File: config.mk
export PLATFORM = ihp-sg13g2
export DESIGN_NAME = otter_cu_fsm
export DESIGN_NICKNAME = d
export VERILOG_FILES = /design/src/rtl/otter_cu_fsm.sv
export SDC_FILE = /design/constraint.sdc
export NUM_CORES = 1
export LEC_CHECK = 0
export BUFFER_PORTS_ARGS = -buffer_cell sg13g2_buf_2
export CORE_MARGIN = 22
export CORE_UTILIZATION = 35
export DETAILED_ROUTE_END_ITERATION = 16
export GPL_ROUTABILITY_DRIVEN = 0
export SYNTH_ARGS = -nofsm -noshare
export SYNTH_HDL_FRONTEND = slang
export SYNTH_SLANG_ARGS = --single-unit
File: constraint.sdc
create_clock -name CLK -period 1.7 [get_ports CLK]
set_input_delay 0.17 -clock CLK [delete_from_list [all_inputs] [get_ports CLK]]
set_output_delay 0.17 -clock CLK [all_outputs]
set_load 0.02 [all_outputs]
File: src/rtl/otter_cu_fsm.sv
// OTTER RV32I multi-cycle control unit: sequences fetch / execute / write-back,
// memory waits, CSR writes, MRET and interrupt entry, and counts retired instructions.
module otter_cu_fsm #(
  parameter int CNT_W = 32
) (
  input  logic             CLK,
  input  logic             RST,
  input  logic             INTR,
  input  logic             MIE,
  input  logic [6:0]       opcode,
  input  logic [2:0]       func3,
  input  logic             mem_ack,
  output logic             reset,
  output logic             pc_we,
  output logic             rf_we,
  output logic             memRDEN1,
  output logic             memRDEN2,
  output logic             memWE2,
  output logic             csr_we,
  output logic             int_taken,
  output logic             mret_exec,
  output logic             illegal,
  output logic [2:0]       state,
  output logic [CNT_W-1:0] instret
);

  localparam logic [2:0] ST_INIT  = 3'd0;
  localparam logic [2:0] ST_FETCH = 3'd1;
  localparam logic [2:0] ST_EXEC  = 3'd2;
  localparam logic [2:0] ST_WB    = 3'd3;
  localparam logic [2:0] ST_INTR  = 3'd4;

  localparam logic [6:0] OP_LOAD   = 7'b0000011;
  localparam logic [6:0] OP_STORE  = 7'b0100011;
  localparam logic [6:0] OP_BRANCH = 7'b1100011;
  localparam logic [6:0] OP_SYSTEM = 7'b1110011;
  localparam logic [6:0] OP_OP     = 7'b0110011;
  localparam logic [6:0] OP_IMM    = 7'b0010011;
  localparam logic [6:0] OP_LUI    = 7'b0110111;
  localparam logic [6:0] OP_AUIPC  = 7'b0010111;
  localparam logic [6:0] OP_JAL    = 7'b1101111;
  localparam logic [6:0] OP_JALR   = 7'b1100111;

  localparam logic [CNT_W-1:0] CNT_ONE = {{(CNT_W-1){1'b0}}, 1'b1};

  logic [2:0]       state_q, state_d;
  logic [CNT_W-1:0] instret_q;
  logic             done;
  logic             is_mret;

  always_comb begin
    reset     = 1'b0;
    pc_we     = 1'b0;
    rf_we     = 1'b0;
    memRDEN1  = 1'b0;
    memRDEN2  = 1'b0;
    memWE2    = 1'b0;
    csr_we    = 1'b0;
    int_taken = 1'b0;
    mret_exec = 1'b0;
    illegal   = 1'b0;
    done      = 1'b0;
    is_mret   = 1'b0;
    state_d   = ST_INIT;
    case (state_q)
      ST_INIT: begin
        reset   = 1'b1;
        state_d = ST_FETCH;
      end
      ST_FETCH: begin
        memRDEN1 = 1'b1;
        state_d  = ST_EXEC;
      end
      ST_EXEC: begin
        case (opcode)
          OP_LOAD: begin
            memRDEN2 = 1'b1;
            state_d  = ST_WB;
          end
          OP_STORE: begin
            // Write enable stays up for the whole wait; pc advances only on ack.
            memWE2 = 1'b1;
            if (mem_ack) begin
              pc_we = 1'b1;
              done  = 1'b1;
            end else begin
              state_d = ST_EXEC;
            end
          end
          OP_BRANCH: begin
            pc_we = 1'b1;
            done  = 1'b1;
          end
          OP_SYSTEM: begin
            pc_we = 1'b1;
            done  = 1'b1;
            if (func3 == 3'b001) begin
              csr_we = 1'b1;
              rf_we  = 1'b1;
            end else if (func3 == 3'b000) begin
              mret_exec = 1'b1;
              is_mret   = 1'b1;
            end else begin
              illegal = 1'b1;
            end
          end
          OP_OP, OP_IMM, OP_LUI, OP_AUIPC, OP_JAL, OP_JALR: begin
            rf_we = 1'b1;
            pc_we = 1'b1;
            done  = 1'b1;
          end
          default: begin
            illegal = 1'b1;
            pc_we   = 1'b1;
            done    = 1'b1;
          end
        endcase
      end
      ST_WB: begin
        memRDEN2 = 1'b1;
        if (mem_ack) begin
          rf_we = 1'b1;
          pc_we = 1'b1;
          done  = 1'b1;
        end else begin
          state_d = ST_WB;
        end
      end
      ST_INTR: begin
        int_taken = 1'b1;
        pc_we     = 1'b1;
        state_d   = ST_FETCH;
      end
      default: state_d = ST_INIT;
    endcase
    // Interrupts are only taken between instructions, and never right after MRET.
    if (done) state_d = (INTR && MIE && !is_mret) ? ST_INTR : ST_FETCH;
  end

  always_ff @(posedge CLK or posedge RST) begin
    if (RST) begin
      state_q   <= ST_INIT;
      instret_q <= '0;
    end else begin
      state_q <= state_d;
      if (done) instret_q <= instret_q + CNT_ONE;
    end
  end

  assign state   = state_q;
  assign instret = instret_q;

endmodule

### Word level (Yosys, flattened, before mapping)

Cells that the tools add are included.

* bits in registers: 35

* $add $sub $neg: 1
* equal/unequal tests: 15
* multiplexer cells: 30
* reductions and logical operators: 8

Operator list (count)
* 32-bit by 1-bit adder with 32-bit output, second input constant: 1
* 7-bit == test, second input constant: 4
* 7-bit by 6-bit == test with 1-bit output, second input constant: 3
* 1-bit two-way mux: 17
* 7-bit by 5-bit == test with 1-bit output, second input constant: 2
* 1-bit one-hot mux with 2 select lines: 6
* 9-bit OR reduction: 1
* 2-bit one-hot mux with 4 select lines: 1
* 7-bit by 2-bit == test with 1-bit output, second input constant: 1
* 3-bit by 1-bit == test with 1-bit output, second input constant: 2
* 3-bit by 2-bit == test with 1-bit output, second input constant: 2
* 3-bit zero test: 2
* 3-bit two-way mux: 2
* 6-bit OR reduction: 1
* 2-bit two-way mux: 2
* 2-bit one-hot mux with 2 select lines: 1
* 3-bit == test, second input constant: 1
* 1-bit one-hot mux with 3 select lines: 1
* 1-bit logical AND: 2
* 2-bit OR reduction: 1
* 1-bit zero test: 1

### Logic depth before layout (Yosys ltp)

Gate-level depths: netlist of run 1.

* word-level depth: 9
* depth in mapped cells: 7

### Worst setup path after synthesis of run 1

OpenSTA, ideal clock, no wires.

* path type: reg-to-reg
* start point: register state_q[2] (netlist: state[2])
* end point: register instret_q[23] (netlist: instret[23])
* arrival: 1075 ps
* data required time: 1568 ps
* slack: 493 ps
* stages on the path, launching flop included: 7
* buffers on the path: 1
* cell sequence: dfrbpq_1 -> nand2b_2 -> or2_1 -> a21o_2 -> buf_8 -> nor4_1 -> xnor2_1

* word-level cells in the longest chain between the ends: 2

Ends and longest elaborated chain
* start, declared: line 46 `logic [2:0] state_q, state_d;`
* start signal, assigned: line 145 `state_q <= state_d;`
* 3-bit by 2-bit == test with 1-bit output: line 65 `case (state_q)`
* 1-bit one-hot mux with 2 select lines (*): line 65
* end signal, assigned: line 146 `if (done) instret_q <= instret_q + CNT_ONE;`
* end, declared: line 47 `logic [CNT_W-1:0] instret_q;`

Every way passes the cells marked *; elsewhere a longest branch is shown, timed or not.
A chain may end at the register's enable or synchronous reset.

### Worst setup path in the final report of run 1

* start point: register state_q[2] (netlist: state[2])
* end point: register instret_q[22] (netlist: instret[22])

Same word-level chain as after synthesis.

==> impl_metrics.ini, run 1 <==
[logic_synthesis]
synth_top_area_share_pct = 49.82
seq_area_frac_synth_pct = 49.82
syn_area_per_cell_um2 = 17.56
netlist_area_um2 = 3442
synth.area.top_cells = dfrbpq_1, xnor2_1, xor2_1
synth_top_flop_cell = dfrbpq_1
yosysTopAreaCell = dfrbpq_1
synth_nets = 211
synth_warnings = 1
ys_types = 32
synth_cells = 196
ys_ff_latch = 35

[run]
cap_violations = 0

[route]
viasPerCell = 5.799
drtIter0Drc = 80
first_pass_iters = 4
drt_wl_total_mm = 6.841
drt-metal2-wl_mm = 3.899
drtAntennaViolNets = 0
wl_per_cell_um = 24.97
drc_errors = 0
wl_metal3_mm = 2.776
vias = 1589
wl_metal4_um = 164

[global_routing]
grt_max_degree = 9
grt-busiest-layer = Metal2
use_metal2_pct = 12.95
grtUsagemetal4_pct = 0
grt.metal3_usage_pct = 6.921
antenna_found_initial = 0
grt_pass1_vias = 1616
gr-total-overflow = 0
grt_pass1_wl_mm = 10.38
grt_usage_pct = 4.774

[sta]
maxSlewViolCount = 0
worstMarginPinSlew_ns = 0.2607
relSlewSlack_pct = 89.60
rsz0062_at_grt = false
drv_fanout = 0
fin_crit_ns = 1.414
hold_viol_final = 0
setup_viol = 0
setup_tns_ns = 0
fmax_mhz = 707.1
hold_ws_ns = 0.1017
finalClockSkew_ns = 0.002493
layout_setup_ws_ns = 0.2858
post-route-period-util_pct = 83.19

[layout]
areaGrowthSynthToFinish_pct = 20.40
layout_commonest_cell = buf_2
antenna-diode-count = 0
nNetsFinal = 286
utilization_pct = 42.64
drive_above_1_share_pct = 28.83
num-fill-cells = 607
layout_common_cells = buf_2, dfrbpq_1, xnor2_1, nand3_1

[critical_path]
cpLargestDelayFamily = simple AND/OR/NAND/NOR gates
path_buf_inv = 1
start_kind = register
path_class = reg -> reg
path_cells = nand2b_2 > or2_1 > a21o_2 > buf_1 > nor4_1 > xor2_1
cp-end-kind = register
crit_slowest_cell = nor4_1
worstPathArrival_ns = 1.51
cp_max_fo = 8
critPathMaxStageDelay_ns = 0.24
required_ns = 1.79

[cts]
clock_sinks = 35
clkLatencyLatePin_ns = 0.22
path_clk_slew_ns = 0.04
cts_tree = done
cts_hold_buf = 0
post-cts-setup-buffers = 0
cts_buffers = 9
clock_tree.root_cell = buf_4
cts_buffer_depth = 2
cts_resized = 0
htreeDepth = 3

[floorplan]
die_area_um2 = 20500
row_count = 26
core_area_um2 = 9718
taps = 0
initial_core_util_pct = 35.42
fp.dieW_um = 143.2
die_y_um = 143.2
io_pins = 60

[power_and_ir_drop]
cellLeakagePower_nw = 364.9
power_density_nw_per_um2 = 542.1
power_w = 0.002247
peakVddDrop_v = 0.003323

[place]
portBuffers = 59
place_ws_ns = 0.3176
hpwl_mm = 5.604

[outcome]
status = complete, no violations

[worst_hold_path]
hold_class = in -> reg
[cell type report]
class	instances	area (um2)	area share, %
Multi-Input combinational cell	143	1580	38.13
Clock buffer	9	130.6	3.152
Timing Repair Buffer	71	629.6	15.19
Sequential cell	35	1715	41.37
Clock inverter	5	27.22	0.6567
Inverter	11	61.69	1.489
[synthesized netlist by cell type, types with 3 or more instances]
cell type / number
nand2_1: 15
dfrbpq_1: 35
nand3_1: 16
nand2b_1: 3
nor3_1: 9
xnor2_1: 20
inv_1: 10
nor2_1: 12
and2_1: 3
and3_1: 5
nor4_1: 6
or2_1: 5
nand4_1: 11
xor2_1: 12
nor4_2: 4
a21oi_1: 3
o21ai_1: 5
[kinds of logic after synthesis]
kind of cell | count (synthesis) | synth area share (%)
AOI/OAI and AO/OA | 15 | 4.795
xor gates and xnor gates | 32 | 13.50
buffers and inverters | 18 | 4.270
DFF | 35 | 49.82
and+or+nand+nor | 96 | 27.62
[through the flow]
| stage | cell area (um2) | cells |
|---|---|---|
| 6_report | 4144 | 274 |
| 5_1_grt | 4144 | 274 |
| 4_1_cts | 4144 | 274 |
| 3_5_place_dp | 3986 | 260 |
| 3_3_place_gp | 3986 | 260 |
| 2_1_floorplan | 3442 | 196 |
[tightest hold or removal path: stages]
cell,delay [ns]
buf_2,0.06
nand2_1,0.03
nor3_1,0.03
[path summary, 6_finish.rpt]
check / startpoint / end / slack (ns) / cells after the start
max: state[2] / instret[22] / 0.29 / 6
min: INTR / state[2] / 0.10 / 3
max reg2reg: state[2] / instret[22] / 0.29 / 6
min reg2reg: instret[31] / instret[31] / 0.28 / 1
max in group asynchronous: RST / instret[19] / 1.05 / 4
min in group asynchronous: RST / instret[5] / 0.23 / 2
[report_power, final]
group / switching, W / internal [W]
sequential: 0.0000791 / 0.00126
clock: 0.000183 / 0.000202
combinational: 0.000313 / 0.000209
[registers in the layout, indices dropped and copies added (netlist names)]
signal   count
state        3
instret     32
[routing by layer]
metal	share of wire [%]	up-vias
Metal5	0	-
Metal4	2.4	0
Metal3	41	25
Metal2	57	701
Metal1	-	863
Power figures use the tool's default switching activity.
==> run 2: changes to the inputs <==
clock period = 1.3 ns   (was 1.7 ns; I/O delays follow)
==> run 2 against run 1 <==
Via count grew 2.3%. Clock power rose by 34%. Non-clock buffer count increased by 18. Count of clock-buffer cells in the layout stayed put. Register-to-register slack lost 0.19 ns. Largest cell class unchanged.
==> impl_metrics.ini, run 2 (synthesized netlist as in run 1, its figures left out) <==
[cts]
clkLatencyLatePin_ns = 0.22
htreeDepth = 3
cts_buffer_depth = 2
cts_tree = done
path_clk_slew_ns = 0.04
clock_tree.root_cell = buf_4
cts_buffers = 9
cts_hold_buf = 0
clock_sinks = 35

[route]
wl_per_cell_um = 23.75
drt-metal2-wl_mm = 4.007
first_pass_iters = 4
vias = 1626
wl_metal4_um = 42
drtAntennaViolNets = 0
drtIter0Drc = 85
wl_metal3_mm = 2.884
drt_wl_total_mm = 6.934
viasPerCell = 5.568
drc_errors = 0

[sta]
setup_tns_ns = 0
finalClockSkew_ns = 0.004120
maxSlewViolCount = 0
fmax_mhz = 829.9
layout_setup_ws_ns = 0.09506
drv_fanout = 0
worstMarginPinSlew_ns = 0.2527
relSlewSlack_pct = 89.92
hold_viol_final = 0
setup_viol = 0
post-route-period-util_pct = 92.69
hold_ws_ns = 0.06341
fin_crit_ns = 1.205

[power_and_ir_drop]
clockPowerShare_pct = 17.1
p_seq_share_pct = 57.4
power_frac_comb_pct = 25.5
peakVddDrop_v = 0.004287
swShare_pct = 25.86
cellLeakagePower_nw = 356.5
switchingPower_w = 0.0007809
internal_power_w = 0.002238
power_density_nw_per_um2 = 700.1

[global_routing]
grt_pass1_wl_mm = 10.69
gr-total-overflow = 0
grt_pass1_vias = 1674
grt_usage_pct = 4.906
antenna_found_initial = 0
grt_max_degree = 9

[floorplan]
fp.dieW_um = 143.2
taps = 0
row_count = 26
initial_core_util_pct = 35.42
io_pins = 60
core_area_um2 = 9718
die_area_um2 = 20500
die_y_um = 143.2

[run]
cap_violations = 0

[critical_path]
required_ns = 1.39
path_class = reg -> reg
worstPathArrival_ns = 1.30
start_kind = register
cp-end-kind = register
cp_max_fo = 5

[layout]
largest_register_ffs = 32
num-fill-cells = 603
drive_above_1_share_pct = 29.79
areaGrowthSynthToFinish_pct = 25.30
layout_commonest_cell = buf_2
nNetsFinal = 304
finish.instance_area_um2 = 4313
antenna-diode-count = 0
layout_common_cells = buf_2, dfrbpq_1, buf_1, xnor2_1, nand3_1

[place]
place_ws_ns = 0.02561
hpwl_mm = 5.584
portBuffers = 59
placed_area_um2 = 4086

[outcome]
status = complete, no violations

[worst_hold_path]
hold_class = in -> reg
run 2: cell count changes in the layout (fill, tap and decap cells not counted):
cell / previous run / this run
a21o_1: 1 / 0
buf_4: 10 / 11
a21o_2: 1 / 2
buf_2: 59 / 62
nor2_1: 12 / 10
nor2_2: 0 / 2
buf_8: 0 / 1
buf_1: 11 / 24
run 2: per-stage QoR:
step	power, W	instances	utilization [%]
floorplan	0.002193	196	-
global placement	0.002478	273	42.05
detailed placement	0.002484	273	42.05
CTS	0.003006	287	43.67
global route	0.003182	292	44.38
finish	0.003020	292	44.38
run 2: layout make-up:
class,count,area (um2),area share (%)
multi-input combinational,143,1589,36.85
sequential,35,1715,39.76
clock buffer,9,130.6,3.029
inverter,11,61.69,1.430
timing repair buffer,89,789.3,18.30
clock inverter,5,27.22,0.6310
run 2: worst paths after layout:
path | endpoint | start | depth (start not counted) | slack, ns
hold / removal | state[2] | INTR | 3 | 0.06
setup / recovery | instret[29] | instret[16] | 5 | 0.1
min in group asynchronous | instret[11] | RST | 2 | 0.26
setup reg to reg | instret[29] | instret[16] | 5 | 0.1
hold reg to reg | instret[31] | instret[31] | 1 | 0.28
max in group asynchronous | instret[18] | RST | 4 | 0.71
run 2: worst max-delay path, cell delays in order (launching register included):
cell and delay [ns]:
dfrbpq_1 0.21, nand4_1 0.20, nor4_2 0.28, nand4_1 0.19
nor3_2 0.10, xnor2_1 0.10
run 2: what timing repair did:
item                                    CTS  global route
endpoints found under the setup margin    2            13
setup buffers                             0             5
resized for setup                         0             5
pin swaps                                 0             6
run 2: power by group through the flow:
| stage | registers, W | clock network [W] | logic, W |
|---|---|---|---|
| 6_report | 0.00173 | 0.000516 | 0.000770 |
| 3_3_place_gp | 0.00175 | 0 | 0.000730 |
| 2_1_floorplan | 0.00182 | 0 | 0.000372 |
| 4_1_cts | 0.00173 | 0.000537 | 0.000735 |
| 5_1_grt | 0.00175 | 0.000585 | 0.000850 |
| 3_5_place_dp | 0.00175 | 0 | 0.000733 |
run 2: per-layer routing:
metal | track usage [%] | share of wire (%)
Metal2 | 12.48 | 58
Metal3 | 7.732 | 42
Metal4 | 0 | 0.61
Metal5 | 0 | 0
==> run 3: changes to the inputs <==
MAX_ROUTING_LAYER = Metal4   (was default)
==> run 3 against run 2 <==
Non-clock buffer count rose by 2. Sequential share of layout area fell by 0.12 points. Utilization rose by 0.19 points. Wire length barely moved. Die area did not move. Clock power barely moved. Clock skew barely moved. Cell count rose by 0.68%.
==> impl_metrics.ini, run 3 (synthesized netlist as in run 1, its figures left out) <==
[floorplan]
core_area_um2 = 9718
initial_core_util_pct = 35.42
row_count = 26
die_y_um = 143.2
taps = 0
fp.dieW_um = 143.2
io_pins = 60
die_area_um2 = 20500

[route]
drtIter0Drc = 63
drtAntennaViolNets = 0
first_pass_iters = 4
drc_errors = 0
viasPerCell = 5.639
wl_per_cell_um = 23.59
drt_wl_total_mm = 6.935
vias = 1658

[cts]
clock_sinks = 35
clkLatencyLatePin_ns = 0.22
cts_buffer_depth = 2
htreeDepth = 3
path_clk_slew_ns = 0.04
cts_tree = done
cts_hold_buf = 0
cts_buffers = 9
clock_tree.root_cell = buf_4

[sta]
setup_tns_ns = 0
fmax_mhz = 840.5
relSlewSlack_pct = 89.30
post-route-period-util_pct = 91.52
setup_viol = 0
rsz0062_at_grt = false
fin_crit_ns = 1.190
hold_ws_ns = 0.06492
maxSlewViolCount = 0
hold_viol_final = 0
worstMarginPinSlew_ns = 0.2684
finalClockSkew_ns = 0.003873
drv_fanout = 0

[layout]
nNetsFinal = 306
layout_commonest_cell = buf_2
antenna-diode-count = 0
final_cells = 294
largest_register_ffs = 32
utilization_pct = 44.57
finish.instance_area_um2 = 4331
regArea_um2 = 1716
layout_common_cells = buf_2, dfrbpq_1, buf_1, xnor2_1, nand3_1
multi_input_area_um2 = 1589
drive_above_1_share_pct = 30.27
areaGrowthSynthToFinish_pct = 25.83
num-fill-cells = 600

[place]
hpwl_mm = 5.584
placed_area_um2 = 4086
portBuffers = 59
dp.cells = 273

[power_and_ir_drop]
peakVddDrop_v = 0.004287
p_seq_share_pct = 57.4
swShare_pct = 25.78
power_frac_comb_pct = 25.6
switchingPower_w = 0.0007797
cellLeakagePower_nw = 356.1
power_density_nw_per_um2 = 698.4
internal_power_w = 0.002245
clockPowerShare_pct = 17.0

[global_routing]
grt_pass1_vias = 1685
antenna_found_initial = 0
grt_usage_pct = 6.814
grt_pass1_wl_mm = 10.70
grt_max_degree = 9
gr-total-overflow = 0

[critical_path]
path_cells = nand3_1 > or2_1 > a21o_2 > buf_2 > nor4_2 > xor2_1
cpLargestDelayFamily = simple AND/OR/NAND/NOR gates
worstPathArrival_ns = 1.29
r2r_slack_ns = 0.11
required_ns = 1.40
crit_path_end = instret[14]
critPathMaxStageDelay_ns = 0.22
start_kind = register
cp_max_fo = 7
reg2regPathDepth = 6
cp-end-kind = register
crit_slowest_cell = dfrbpq_1
path_class = reg -> reg
r2r-start = instret[0]
regToRegEndpoint = instret[14]
startpoint = instret[0]
path_buf_inv = 1
crit_cells = 6

[worst_hold_path]
hold_class = in -> reg
holdPathStages = 3

[outcome]
status = complete, no violations

[run]
cap_violations = 0
run 3: power by group through the flow:
stage | Combinational [W] | Sequential (W) | Clock (W)
after floorplan | 0.000372 | 0.00182 | 0
after global placement | 0.000730 | 0.00175 | 0
after global routing | 0.000855 | 0.00175 | 0.000585
final | 0.000775 | 0.00174 | 0.000514
after CTS | 0.000735 | 0.00173 | 0.000537
after detailed placement | 0.000733 | 0.00175 | 0
run 3: tightest hold or removal path: cells and delay by family:
| kind | cells | cell delay [ns] |
|---|---|---|
| buf+inv | 1 | 0.06 |
| simple gates | 2 | 0.06 |
run 3: cell type report:
type | count | share of cell area (%)
sequential | 35 | 39.63
multi-input combinational | 143 | 36.70
timing repair buffer | 91 | 18.60
clock buffer | 9 | 3.016
inverter | 11 | 1.424
clock inverter | 5 | 0.6284
run 3: per-stage QoR:
step                      power, W  setup WS [ns]
final                     0.003025         0.1102
after global routing      0.003190      0.0009643
after CTS                 0.003006      -0.009439
after detailed placement  0.002484        0.02561
after global placement    0.002478        0.08826
after floorplan           0.002193        0.09338
run 3: worst min path at each step:
| stage | startpoint | end | slack [ns] |
|---|---|---|---|
| finish | INTR | state[2] | 0.06 |
| global route | INTR | state[2] | 0.03 |
| CTS | INTR | state[2] | 0.04 |
| detailed placement | instret[31] | instret[31] | 0.28 |
| global placement | instret[31] | instret[31] | 0.27 |
| floorplan | INTR | state[2] | 0.21 |
run 3: repair_timing:
item	4_1_cts	5_1_grt
resized for setup	0	6
pin swaps	0	6
setup endpoints to repair	2	13
setup buffers	0	7
run 3: per-layer routing:
| layer | track usage (%) | up-vias | wire length (um) | part of all wire, % |
|---|---|---|---|---|
| Metal3 | 7.696 | 24 | 2897 | 42 |
| Metal1 | - | 902 | - | - |
| Metal5 | - | - | 0 | 0 |
| Metal4 | 0 | 0 | 81 | 1.2 |
| Metal2 | 12.46 | 732 | 3957 | 57 |
